===== config.mk =====
export PLATFORM = asap7
export DESIGN_NAME = mc_bus_arbiter_flat
export DESIGN_NICKNAME = d
export VERILOG_FILES = /design/src/rtl/mc_bus_arbiter_if.sv /design/src/rtl/mc_bus_arbiter.sv /design/src/flat_wrapper.sv
export SDC_FILE = /design/constraint.sdc
export NUM_CORES = 1
export LEC_CHECK = 0
export ABC_AREA = 1
export BUFFER_PORTS_ARGS = -buffer_cell BUFx2_ASAP7_75t_R
export CAP_MARGIN = 20
export CELL_PAD_IN_SITES_DETAIL_PLACEMENT = 0
export CELL_PAD_IN_SITES_GLOBAL_PLACEMENT = 1
export CORE_ASPECT_RATIO = 0.7
export CORE_MARGIN = 2.5
export CORE_UTILIZATION = 33
export CORNER = BC
export CTS_CLUSTER_SIZE = 40
export DETAILED_ROUTE_END_ITERATION = 7
export PLACE_DENSITY = 0.85
export SLEW_MARGIN = 5
export SYNTH_ARGS = -nofsm -noshare
export SYNTH_HDL_FRONTEND = slang
export SYNTH_SLANG_ARGS = --single-unit

===== constraint.sdc =====
# times in ps, capacitances in fF
create_clock -name clk -period 160 [get_ports clk]
set_input_delay 32 -clock clk [delete_from_list [all_inputs] [get_ports clk]]
set_output_delay 32 -clock clk [all_outputs]
set_load 1 [all_outputs]

===== src/rtl/mc_bus_arbiter_if.sv =====
// mc_bus_arbiter_if: shared multiplexed bus bundle between two masters and mc_bus_arbiter
//   req[1:0]       per-master level request
//   AddrValid, rw  address-cycle strobe and direction
//   AddrData       shared bus, [15:12] page, [11:0] loc
//   gnt, sel       one-hot grant and controller select
//   selRw, beat    latched direction and data beat index of the active burst
//   busy, decErr, tmo  status and one-cycle error pulses
// master modport: bus master side; slave modport: arbiter side
interface mc_bus_arbiter_if #(
    parameter int BUSWIDTH = 16,
    parameter int PAYLOAD  = 4
);
    localparam int BW = PAYLOAD > 1 ? $clog2(PAYLOAD) : 1;
    logic [1:0]          req;
    logic                AddrValid;
    logic                rw;
    logic [BUSWIDTH-1:0] AddrData;
    logic [1:0]          gnt;
    logic [1:0]          sel;
    logic                selRw;
    logic [BW-1:0]       beat;
    logic                busy;
    logic                decErr;
    logic                tmo;
    modport master (output req, AddrValid, rw, AddrData,
                    input  gnt, sel, selRw, beat, busy, decErr, tmo);
    modport slave  (input  req, AddrValid, rw, AddrData,
                    output gnt, sel, selRw, beat, busy, decErr, tmo);
endinterface


===== src/rtl/mc_bus_arbiter.sv =====
// mc_bus_arbiter: round-robin arbiter and burst sequencer for the shared memory-controller bus
//   clk     system clock, rising edge
//   resetH  asynchronous active-high reset
//   bus     mc_bus_arbiter_if.slave (requests/address in, grant/select/status out)
// Optional feature: define MCARB_TIMEOUT_EN to abandon a grant whose master
// never drives AddrValid within TMO_CYC cycles.
module mc_bus_arbiter #(
    parameter int       BUSWIDTH = 16,
    parameter int       PAYLOAD  = 4,
    parameter logic [3:0] PAGE_A = 4'h2,
    parameter logic [3:0] PAGE_B = 4'hF,
    parameter int       TMO_CYC  = 8
) (
    input logic              clk,
    input logic              resetH,
    mc_bus_arbiter_if.slave  bus
);
    localparam int BW = PAYLOAD > 1 ? $clog2(PAYLOAD) : 1;
    typedef enum logic [1:0] {IDLE, ADDR, DATA} state_t;
    state_t        state, state_n;
    logic [1:0]    gnt_n, sel_n;
    logic          sel_rw_n, dec_n, tmo_n;
    logic [BW-1:0] beat_n;
    logic          last, last_n;
    logic [3:0]    page;
    logic          addr_tmo;
    logic          unused_loc;
    assign page       = bus.AddrData[BUSWIDTH-1 -: 4];
    assign unused_loc = ^bus.AddrData[BUSWIDTH-5:0];
    assign bus.busy   = state != IDLE;
`ifdef MCARB_TIMEOUT_EN
    localparam int CW = $clog2(TMO_CYC + 1);
    logic [CW-1:0] cnt;
    always_ff @(posedge clk or posedge resetH)
        if (resetH) cnt <= '0;
        else        cnt <= state == ADDR ? cnt + 1'b1 : '0;
    assign addr_tmo = cnt == CW'(TMO_CYC - 1);
`else
    logic unused_tmo_cyc;
    assign unused_tmo_cyc = |TMO_CYC;
    assign addr_tmo       = 1'b0;
`endif
    always_comb begin
        state_n  = state;
        gnt_n    = bus.gnt;
        sel_n    = bus.sel;
        sel_rw_n = bus.selRw;
        beat_n   = bus.beat;
        last_n   = last;
        dec_n    = 1'b0;
        tmo_n    = 1'b0;
        unique case (state)
            IDLE: if (|bus.req) begin
                // on contention the master that did not win last time gets the bus
                gnt_n   = bus.req == 2'b11 ? (last ? 2'b01 : 2'b10) : bus.req;
                last_n  = gnt_n[1];
                state_n = ADDR;
            end
            ADDR: if (bus.AddrValid) begin
                if (page == PAGE_A || page == PAGE_B) begin
                    sel_n    = page == PAGE_A ? 2'b01 : 2'b10;
                    sel_rw_n = bus.rw;
                    beat_n   = '0;
                    state_n  = DATA;
                end else begin
                    dec_n   = 1'b1;
                    gnt_n   = 2'b00;
                    state_n = IDLE;
                end
            end else if (addr_tmo) begin
                tmo_n   = 1'b1;
                gnt_n   = 2'b00;
                state_n = IDLE;
            end
            DATA: if (bus.beat == BW'(PAYLOAD - 1)) begin
                gnt_n   = 2'b00;
                sel_n   = 2'b00;
                beat_n  = '0;
                state_n = IDLE;
            end else begin
                beat_n = bus.beat + 1'b1;
            end
            default: state_n = IDLE;
        endcase
    end
    always_ff @(posedge clk or posedge resetH)
        if (resetH) begin
            state      <= IDLE;
            bus.gnt    <= 2'b00;
            bus.sel    <= 2'b00;
            bus.selRw  <= 1'b0;
            bus.beat   <= '0;
            bus.decErr <= 1'b0;
            bus.tmo    <= 1'b0;
            last       <= 1'b1;
        end else begin
            state      <= state_n;
            bus.gnt    <= gnt_n;
            bus.sel    <= sel_n;
            bus.selRw  <= sel_rw_n;
            bus.beat   <= beat_n;
            bus.decErr <= dec_n;
            bus.tmo    <= tmo_n;
            last       <= last_n;
        end
endmodule


===== src/flat_wrapper.sv =====
// flat-port wrapper written by rule: the top's interface ports become plain ports
module mc_bus_arbiter_flat 
#(
    parameter int       BUSWIDTH = 16,
    parameter int       PAYLOAD  = 4,
    parameter logic [3:0] PAGE_A = 4'h2,
    parameter logic [3:0] PAGE_B = 4'hF,
    parameter int       TMO_CYC  = 8
)
  (clk, resetH, bus_req, bus_AddrValid, bus_rw, bus_AddrData, bus_gnt, bus_sel, bus_selRw, bus_beat, bus_busy, bus_decErr, bus_tmo);
  mc_bus_arbiter_if #(.BUSWIDTH(BUSWIDTH), .PAYLOAD(PAYLOAD)) bus_i ();
  input logic clk;
  input logic resetH;
  input wire logic [$bits(bus_i.req)-1:0] bus_req;
  input wire logic [$bits(bus_i.AddrValid)-1:0] bus_AddrValid;
  input wire logic [$bits(bus_i.rw)-1:0] bus_rw;
  input wire logic [$bits(bus_i.AddrData)-1:0] bus_AddrData;
  output wire logic [$bits(bus_i.gnt)-1:0] bus_gnt;
  output wire logic [$bits(bus_i.sel)-1:0] bus_sel;
  output wire logic [$bits(bus_i.selRw)-1:0] bus_selRw;
  output wire logic [$bits(bus_i.beat)-1:0] bus_beat;
  output wire logic [$bits(bus_i.busy)-1:0] bus_busy;
  output wire logic [$bits(bus_i.decErr)-1:0] bus_decErr;
  output wire logic [$bits(bus_i.tmo)-1:0] bus_tmo;
  assign bus_i.req = bus_req;
  assign bus_i.AddrValid = bus_AddrValid;
  assign bus_i.rw = bus_rw;
  assign bus_i.AddrData = bus_AddrData;
  assign bus_gnt = bus_i.gnt;
  assign bus_sel = bus_i.sel;
  assign bus_selRw = bus_i.selRw;
  assign bus_beat = bus_i.beat;
  assign bus_busy = bus_i.busy;
  assign bus_decErr = bus_i.decErr;
  assign bus_tmo = bus_i.tmo;
  mc_bus_arbiter #(.BUSWIDTH(BUSWIDTH), .PAYLOAD(PAYLOAD), .PAGE_A(PAGE_A), .PAGE_B(PAGE_B), .TMO_CYC(TMO_CYC)) u_core (.clk(clk), .resetH(resetH), .bus(bus_i));
endmodule

After elaboration in Yosys (flattened, before gate mapping)
Index checks and enable logic that the tools add are counted.
- mux-type cells: 22
- eq/ne operators: 11
- add/subtract/negate cells: 1
- reduce and logical (&&, ||, !) cells: 12
- operator list (kind ; count):
    2-bit 2-to-1 mux ; 15
    2-bit one-hot mux with 3 select lines ; 2
    3-bit AND reduction ; 3
    2-bit one-hot mux with 2 select lines ; 2
    2-bit == test (second input constant) ; 3
    2-bit by 1-bit != test with 1-bit output (second input constant) ; 3
    5-bit AND reduction ; 1
    4-bit by 2-bit == test with 1-bit output (second input constant) ; 1
    4-bit == test (second input constant) ; 1
    2-bit != test (second input constant) ; 2
    4-bit AND reduction ; 1
    2-bit nonzero test ; 2
    1-bit 2-to-1 mux ; 3
    3-bit nonzero test ; 1
    2-bit by 1-bit adder with 2-bit output (second input constant) ; 1
    2-bit by 1-bit == test with 1-bit output (second input constant) ; 1
    2-bit zero test ; 1
    2-bit AND reduction ; 1
    2-bit OR reduction ; 1
    1-bit logical OR ; 1
- bits of input ports: 22
- flip-flop bits (word level): 11
- output and inout bits: 10
- word-level logic and storage cells: 53

Longest topological paths before layout
Gate-level depths: netlist (run 1).
- depth after elaboration: 5
- depth in mapped cells: 7
- depth with buffers taken out: 7

Least setup slack after synthesis (run 1)
Ideal clock, no wire load.
- path kind: register -> register
- start point: reg u_core.state[0]
- end point: reg, netlist name u_core.bus.sel[0]
- library setup time: 14.8 ps
- path buffers: 0
- setup slack: 0.0 ps
- cell stages (with the launch flop): 8
- arrival: 145.2 ps
- required time: 145.2 ps
- clock period less this slack: 160.0 ps
- cell sequence: DFFASRHQNx1 -> INVx5 -> NAND2x2 -> NOR2x2 -> OAI21x1 -> AOI21x1 -> NAND2x2 -> NAND2x2
- word-level cells in the longest chain between the ends: 3
- elaborated cells between the ends (all ways): 8
- classes of those cells: eq/ne: 5; mux: 1; reduce/logical: 2
- RTL lines (element ; RTL line ; source):
    from (decl) ; mc_bus_arbiter.sv:20 ; state_t state, state_n;
    from (signal assigned) ; mc_bus_arbiter.sv:97 ; state <= state_n;
    2-bit by 1-bit == test with 1-bit output / 2-bit == test (equally long branches) ; mc_bus_arbiter.sv:52 ; unique case (state)
    2-bit by 1-bit != test with 1-bit output (no source line) (tied with other cells) ; n/a ;
    4-bit AND reduction (no source line) ; n/a ;
Parallel ways exist; a longest one is shown, timed or not.
A chain may end at the register's enable or synchronous reset.

Worst setup path in the final report (run 1)
- start point: reg u_core.state[0]
- end point: out bus_busy
- word-level cells in the longest chain between the ends: 1
- RTL lines (element ; RTL line ; source):
    2-bit nonzero test ; mc_bus_arbiter.sv:30 ; assign bus.busy = state != IDLE;
    to (decl) ; flat_wrapper.sv:22 ; output wire logic [$bits(bus_i.busy)-1:0] bus_busy;
No other way between the ends.

==> results.cfg, run 1 <==
[setup_path]
r2r_start = u_core.state[0]$_DFFE_PP0P_
critical_path_buf_inv_count = 3
worst-path-max-fanout = 2
worst-path-stages = 4
ff2ff_path_depth = 8
cp.required_ps = 128
worstSetupEndpointType = output port
startpoint_type = flop
cp.arrival_ps = 126
slowest_delay_ps = 44
cp-endpoint = bus_busy
crit_slowest_cell = DFFASRHQNx1
r2r_end = u_core.bus.selRw$_DFFE_PP0P_
critPathKind = reg2out
path_cells = BUFx3, AND2x4, INVx3, BUFx6f
startpoint = u_core.state[0]$_DFFE_PP0P_
path_delay_family = flip-flops
reg2reg_slack_ps = 5

[yosys]
synth_seq_cells = 11
yosysWarnings = 1
postSynthAreaPerCell_um2 = 0.124
syn_area_um2 = 10.8
synth_seq_area_share_pct = 38.6
postSynthCellCount = 87
ys_types = 21

[floorplanning]
row_count = 16
ios = 32
die_area_um2 = 116
initial_core_util_pct = 37.1
core_area_um2 = 29.2
die_h_um = 9.79
dieWidth_um = 11.8

[route]
postRouteAntennaNets = 0
vias = 757
drc = 0
routed_wl_um = 214
dr.first_iter.drc_count = 3
routed_via_density = 4.67
wl_per_cell_um = 1.32
drt_pass1_iterations = 4

[cts]
clock_latency_ps = 30
clkTransAtPathRegs_ps = 15
clockBufferDepth = 2
cts_hold_buf = 0
htreeDepth = 1
cts_sinks = 11
cts_inserted_buffers = 3
cts_tree = done
root_buffer = BUFx2

[power_and_ir_drop]
comb_power_share_pct = 56.0
clock_power_share_pct = 11.9
p_leak_nw = 7.82
vdd_drop_max_v = 0.00519
p_switching_mw = 0.230
total_power_mw = 0.576
swShare_pct = 39.9
power.density_mw_per_mm2 = 38800
p_seq_share_pct = 32.1
p_int_mw = 0.346

[layout]
multi_input_area_um2 = 5.26
diodes = 0
mostFrequentLayoutCells = BUFx2, INVx1, BUFx3
fin_nets = 153
mostFrequentLayoutCell = BUFx2
nFillCells = 162
utilization_pct = 50.9
drive_gt1_share_pct = 37.7
area_growth_pct = 37.4
regArea_um2 = 4.17

[sta]
fin_crit_ps = 158
rsz0062_at_grt = true
setup_viol = 0
finalHoldViolCount = 0
slew_headroom_pct = 77.7
maxSlewViolCount = 0
max_freq_ghz = 6.34
post-route-period-util_pct = 98.6
hold_ws_ps = 14.6
fin_skew_ps = 1.64
post-route-worst-setup-slack_ps = 2.30
tightest_slew_ps = 71.2

[place]
gp_congestion = 0.477
preCtsSetupSlack_ps = -1.14
dpl.hpwl_um = 179
port_buffers = 18

[hold_path]
hold_path.class = in2reg
hp-start = bus_rw

[global_routing]
grt_pass1_vias = 710
grt_max_degree = 12
gr-total-overflow = 0
grt.total_usage_pct = 2.41
grt_pass1_wl_um = 334

[run_status]
status = finished, final reports clean

[flow_run]
maxCapViolations = 0
## logic make-up after synthesis
| logic type | after synthesis | share of synthesized area (%) |
|---|---|---|
| other | 2 | 0.810 |
| buffers and inverters | 25 | 12.4 |
| and+or+nand+nor | 35 | 33.9 |
| AOI/OAI and AO/OA | 14 | 14.3 |
| DFF | 11 | 38.6 |
## sequential cells by signal, summed over array words and instances, names as in the netlist
register and flops:
u_core.bus.selRw 1, u_core.bus.decErr 1, u_core.state 2, u_core.bus.beat 2
u_core.bus.sel 2, u_core.bus.gnt 2, u_core.last 1
## worst register-to-register path, delay by kind of cell (launching register included)
kind | cells | stage delay, ps
AOI/OAI and AO/OA | 2 | 29
buffers and inverters | 3 | 44
DFF | 1 | 44
and+or+nand+nor | 3 | 27
## final cells by class
class / instances / share of cell area (%)
clock buffer: 4 / 1.96
tap: 32 / 6.29
tie: 12 / 3.54
multi-input combinational: 49 / 35.5
sequential: 11 / 28.1
inverter: 23 / 7.66
timing repair buffer: 31 / 17.0
## synthesized netlist by cell type
master,n,area share (%)
INVx1,18,7.3
DFFASRHQNx1,11,39
NAND2x1,11,8.9
NOR2x1,11,8.9
OAI21x1,7,7.6
INVx2,4,2.2
NAND2x2,4,5.4
AOI21x1,3,3.2
AO21x1,2,1.6
NAND3x1,2,3.0
NOR2x2,2,2.7
OA21x2,2,1.9
OR4x1,2,1.9
AND2x2,1,0.81
AND3x1,1,0.81
BUFx2,1,0.67
BUFx6f,1,1.3
INVx5,1,0.94
NOR3x1,1,1.5
TIEHIx1,1,0.40
TIELOx1,1,0.40
## routing by layer
metal  routed length (um)  vias up  track usage, %
M1                      -      329               -
M2                     85      375            4.68
M3                     88       33            3.78
M4                     17       20            1.40
M5                     23        0            2.23
M6                      0        0               0
M7                      0        -               0
## power by group through the flow
stage / clock, mW / combinational [mW] / sequential [mW]
2_1_floorplan: 0 / 0.186 / 0.191
3_3_place_gp: 0 / 0.254 / 0.194
3_5_place_dp: 0 / 0.256 / 0.194
4_1_cts: 0.0709 / 0.296 / 0.185
5_1_grt: 0.0742 / 0.339 / 0.188
6_report: 0.0684 / 0.322 / 0.185
## stage by stage
| stage | instances | instance area (um2) | setup TNS, ps |
|---|---|---|---|
| after floorplan | 97 | 11.2 | 0 |
| after global placement | 149 | 13.6 | -0.253 |
| after detailed placement | 149 | 13.6 | -1.14 |
| after CTS | 158 | 14.4 | 0 |
| after global routing | 162 | 14.8 | -3.58 |
| final | 162 | 14.8 | 0 |
## repair_timing
| item | CTS | global route |
|---|---|---|
| setup buffers | 5 | 4 |
| gates resized for setup | 1 | 3 |
| endpoints found under the setup margin | 2 | 3 |
| pin swaps | 0 | 4 |
## worst min path at each step
stage / end / slack (ps) / cells after the start
after global placement: u_core.bus.gnt[0]$_DFFE_PP0P_ / 38 / 1
after floorplan: u_core.bus.beat[0]$_DFFE_PP0P_ / 32 / 1
after CTS: u_core.bus.selRw$_DFFE_PP0P_ / 13 / 2
after global routing: u_core.bus.selRw$_DFFE_PP0P_ / 13 / 2
final: u_core.bus.selRw$_DFFE_PP0P_ / 15 / 2
after detailed placement: u_core.bus.gnt[0]$_DFFE_PP0P_ / 38 / 1
Power figures use the tool's default switching activity.
==> inputs of run 2 (changes only) <==
--- a/config.mk
+++ b/config.mk
@@ -17,6 +17,7 @@
 export CTS_CLUSTER_SIZE = 40
 export DETAILED_ROUTE_END_ITERATION = 7
 export PLACE_DENSITY = 0.85
+export RECOVER_POWER = 100
 export SLEW_MARGIN = 5
 export SYNTH_ARGS = -nofsm -noshare
 export SYNTH_HDL_FRONTEND = slang
==> run 2 against run 1 <==
Worst hold slack unchanged. First-iteration DRC count unchanged. Total power down 0.26%. Core utilization down 0.050 points. Global-route usage unchanged. Via count unchanged. Clock power about the same. Highest routed layer unchanged.
==> results.cfg, run 2 (synthesis gave the netlist of run 1 again) <==
[sta]
fin_skew_ps = 1.64
hold_ws_ps = 14.6
post-route-period-util_pct = 98.6
max_freq_ghz = 6.34
tightest_slew_ps = 71.2
slew_headroom_pct = 77.7
finalHoldViolCount = 0
fin_crit_ps = 158
maxSlewViolCount = 0
setup_viol = 0
rsz0062_at_grt = true

[layout]
diodes = 0
area_growth_pct = 37.2
fin_cells = 162
drive_gt1_share_pct = 36.9
fin_area_um2 = 14.8
mostFrequentLayoutCells = BUFx2, INVx1, BUFx3
mostFrequentLayoutCell = BUFx2
fin_nets = 153

[route]
postRouteAntennaNets = 0
vias = 757
routed_wl_um = 214
drt_pass1_iterations = 4
dr.first_iter.drc_count = 3
drc = 0
routed_via_density = 4.67
wl_per_cell_um = 1.32

[cts]
htreeDepth = 1
root_buffer = BUFx2
cts_inserted_buffers = 3
cts_hold_buf = 0
clock_latency_ps = 30
cts_tree = done
cts_sinks = 11
clockBufferDepth = 2
clkTransAtPathRegs_ps = 15

[run_status]
status = finished, final reports clean

[place]
dpl.hpwl_um = 179
dp_cells = 149
place_area_um2 = 13.6
port_buffers = 18
gp_congestion = 0.477

[global_routing]
grt_pass1_wl_um = 334
grt_pass1_vias = 710
grt.total_usage_pct = 2.41
gr-total-overflow = 0
grt_max_degree = 12

[setup_path]
r2r_end = u_core.bus.selRw$_DFFE_PP0P_
startpoint_type = flop
worst-path-max-fanout = 2
critical_path_buf_inv_count = 3
critPathKind = reg2out
cp.required_ps = 128
r2r_start = u_core.state[0]$_DFFE_PP0P_
path_cells = BUFx3, AND2x4, INVx3, BUFx6f
reg2reg_slack_ps = 5
crit_slowest_cell = DFFASRHQNx1
worstSetupEndpointType = output port
ff2ff_path_depth = 8
path_delay_family = flip-flops
cp.arrival_ps = 126
slowest_delay_ps = 44

[power_and_ir_drop]
vdd_drop_max_v = 0.00518
power.density_mw_per_mm2 = 38700
p_leak_nw = 7.80
total_power_mw = 0.574

[floorplanning]
die_area_um2 = 116
initial_core_util_pct = 37.1
die_h_um = 9.79
ios = 32
row_count = 16
dieWidth_um = 11.8
core_area_um2 = 29.2

[hold_path]
hold_path.class = in2reg
hp-start = bus_rw
hold_end = u_core.bus.selRw$_DFFE_PP0P_
whs_path_depth = 2

[flow_run]
maxCapViolations = 0
## run 2: how the worst max path moves through the flow
| stage | from | end | cells past startpoint |
|---|---|---|---|
| floorplan | u_core.state[0]$_DFFE_PP0P_ | u_core.bus.sel[0]$_DFFE_PP0P_ | 7 |
| global placement | u_core.state[1]$_DFFE_PP0P_ | u_core.bus.sel[0]$_DFFE_PP0P_ | 6 |
| detailed placement | u_core.state[1]$_DFFE_PP0P_ | u_core.bus.sel[0]$_DFFE_PP0P_ | 6 |
| CTS | u_core.state[0]$_DFFE_PP0P_ | bus_busy | 4 |
| global route | u_core.state[0]$_DFFE_PP0P_ | bus_busy | 4 |
| finish | u_core.state[0]$_DFFE_PP0P_ | bus_busy | 4 |
## run 2: final cells by class
cell class                 count  area [um2]
clock buffer                   4       0.292
fill                         163        14.3
inverter                      23        1.12
multi-input combinational     49        5.26
sequential                    11        4.17
tap                           32       0.933
tie                           12       0.525
timing repair buffer          31        2.52
## run 2: what timing repair did
action                                 CTS  global route
resized for setup                        1             3
setup buffers                            5             4
setup endpoints to repair                2             3
endpoints found under the hold margin    0             0
pin swaps                                0             4
## run 2: report_power, final
part	internal [mW]	total [mW]	switching, mW
logic	0.160	0.322	0.162
registers	0.153	0.184	0.0312
clock network	0.0331	0.0684	0.0353
## run 2: routing by layer
| layer | vias to the layer above | GRT usage (%) | wire length [um] | share of wire, % |
|---|---|---|---|---|
| M7 | - | 0 | 0 | 0 |
| M6 | 0 | 0 | 0 | 0 |
| M5 | 0 | 2.23 | 23 | 11 |
| M4 | 20 | 1.40 | 17 | 7.9 |
| M3 | 33 | 3.78 | 88 | 41 |
| M2 | 375 | 4.68 | 85 | 40 |
| M1 | 329 | - | - | - |
## run 2: stage by stage
step           util (%)  TNS (ps)  setup slack, ps
3_3_place_gp       46.7    -0.253           -0.253
2_1_floorplan         -         0            0.300
4_1_cts            49.4         0             2.11
5_1_grt            50.8     -3.58            -3.37
6_report           50.8         0             2.30
3_5_place_dp       46.7     -1.14            -1.14
==> inputs of run 3 (changes only) <==
--- a/config.mk
+++ b/config.mk
@@ -10,7 +10,7 @@
 export CAP_MARGIN = 20
 export CELL_PAD_IN_SITES_DETAIL_PLACEMENT = 0
 export CELL_PAD_IN_SITES_GLOBAL_PLACEMENT = 1
-export CORE_ASPECT_RATIO = 0.7
+export CORE_ASPECT_RATIO = 1.4
 export CORE_MARGIN = 2.5
 export CORE_UTILIZATION = 33
 export CORNER = BC
==> run 3 against run 2 <==
Critical path depth did not move. Non-clock buffer count fell by 1. Clock-buffer cell count did not move. Largest power group unchanged. Highest routed layer unchanged.
==> results.cfg, run 3 (synthesis gave the netlist of run 1 again) <==
[layout]
diodes = 0
mostFrequentLayoutCells = BUFx2, INVx1
drive_gt1_share_pct = 37.2
multi_input_area_um2 = 5.26
fin_nets = 152
area_growth_pct = 41.3
mostFrequentLayoutCell = BUFx2
regArea_um2 = 4.17
nFillCells = 167
utilization_pct = 49.6

[setup_path]
crit_top_cell = BUFx3
r2r_start = u_core.state[0]$_DFFE_PP0P_
path_delay_family = flip-flops
worst-path-stages = 4
cp.required_ps = 128
crit_slowest_cell = DFFASRHQNx1
critical_path_buf_inv_count = 3
slowest_delay_ps = 44
startpoint_type = flop
critPathKind = reg2out
worstSetupEndpointType = output port
cp.arrival_ps = 124
startpoint = u_core.state[0]$_DFFE_PP0P_
worst-path-max-fanout = 2
path_cells = BUFx3, AND2x4, INVx2, BUFx3
ff2ff_path_depth = 8

[cts]
htreeDepth = 1
clockBufferDepth = 2
cts_inserted_buffers = 3
clock_latency_ps = 29
clkTransAtPathRegs_ps = 15
cts_sinks = 11
cts_tree = done
root_buffer = BUFx2

[sta]
tightest_slew_ps = 68.9
finalHoldViolCount = 0
fin_skew_ps = 1.53
fin_crit_ps = 156
slew_headroom_pct = 78.5
rsz0062_at_grt = true
max_freq_ghz = 6.39
hold_ws_ps = 14.9
maxSlewViolCount = 0
setup_viol = 0
post-route-period-util_pct = 97.7

[power_and_ir_drop]
power.density_mw_per_mm2 = 36900
p_seq_share_pct = 33.0
p_switching_mw = 0.226
clock_power_share_pct = 11.8
swShare_pct = 40.0
total_power_mw = 0.563
vdd_drop_max_v = 0.0114
p_int_mw = 0.338
comb_power_share_pct = 55.2
p_leak_nw = 7.83

[global_routing]
grt_pass1_wl_um = 340
grt_pass1_vias = 819
grt_max_degree = 12
grt.total_usage_pct = 2.30
gr-total-overflow = 0

[route]
drt_pass1_iterations = 1
routed.top_layer = M5
wl_m3_um = 109
dr.first_iter.drc_count = 0
dr_wl_m4_um = 20
routed_wl_um = 209
wl_per_cell_um = 1.18
postRouteAntennaNets = 0
routed_via_density = 4.41
drc = 0
vias = 781
m2_length_um = 59

[hold_path]
hold_path.class = in2async

[floorplanning]
core_area_um2 = 30.8
row_count = 24
initial_core_util_pct = 35.1
die_area_um2 = 116
dieWidth_um = 9.84
ios = 32
die_h_um = 11.8

[run_status]
status = finished, final reports clean

[place]
gp_congestion = 0.454
dpl.hpwl_um = 185
port_buffers = 18

[flow_run]
maxCapViolations = 0
run 3: changes by cell type in the layout (fill, tap and decap cells not counted), sizes merged:
cell,previous run,this run
BUF,35,34
run 3: final timing paths:
check,to,slack (ps)
max in group asynchronous,u_core.last$_DFFE_PP1P_,111
worst max-delay path,bus_busy,4
worst min-delay path,u_core.bus.decErr$_DFF_PP0_,15
worst max register to register,u_core.bus.selRw$_DFFE_PP0P_,4
min in group clk,u_core.bus.selRw$_DFFE_PP0P_,16
worst min register to register,u_core.bus.sel[1]$_DFFE_PP0P_,39
run 3: stage by stage:
step | cell area [um2] | worst slack [ps] | setup TNS [ps] | instances
after floorplan | 11.2 | 0.300 | 0 | 97
after global placement | 14.1 | 2.63 | 0 | 165
after detailed placement | 14.1 | 1.40 | 0 | 165
after CTS | 14.8 | 1.05 | 0 | 173
after global routing | 15.3 | -0.765 | -0.797 | 177
final | 15.3 | 3.62 | 0 | 177
run 3: routing by layer:
metal	up-vias	track usage, %
M4	15	1.21
M1	327	-
M6	0	0
M7	-	0
M3	37	5.01
M5	0	1.90
M2	402	3.18
run 3: timing repair:
| action | 4_1_cts | 5_1_grt |
|---|---|---|
| resized for setup | 0 | 4 |
| endpoints found under the setup margin | 1 | 3 |
| hold buffers | 0 | 0 |
| setup buffers | 4 | 4 |
| pin swaps | 0 | 4 |
run 3: area by class of cell:
cell class,instances,area share [%]
Inverter,23,7.35
Tie cell,12,3.44
Tap cell,48,9.17
Clock buffer,4,1.91
Sequential cell,11,27.3
Multi-Input combinational cell,49,34.5
Timing Repair Buffer,30,16.3
run 3: power by group through the flow:
stage	logic (mW)	registers [mW]	clock network [mW]
after CTS	0.291	0.186	0.0671
after global routing	0.326	0.189	0.0714
after global placement	0.253	0.194	0
after detailed placement	0.256	0.195	0
final	0.311	0.186	0.0668
after floorplan	0.186	0.191	0
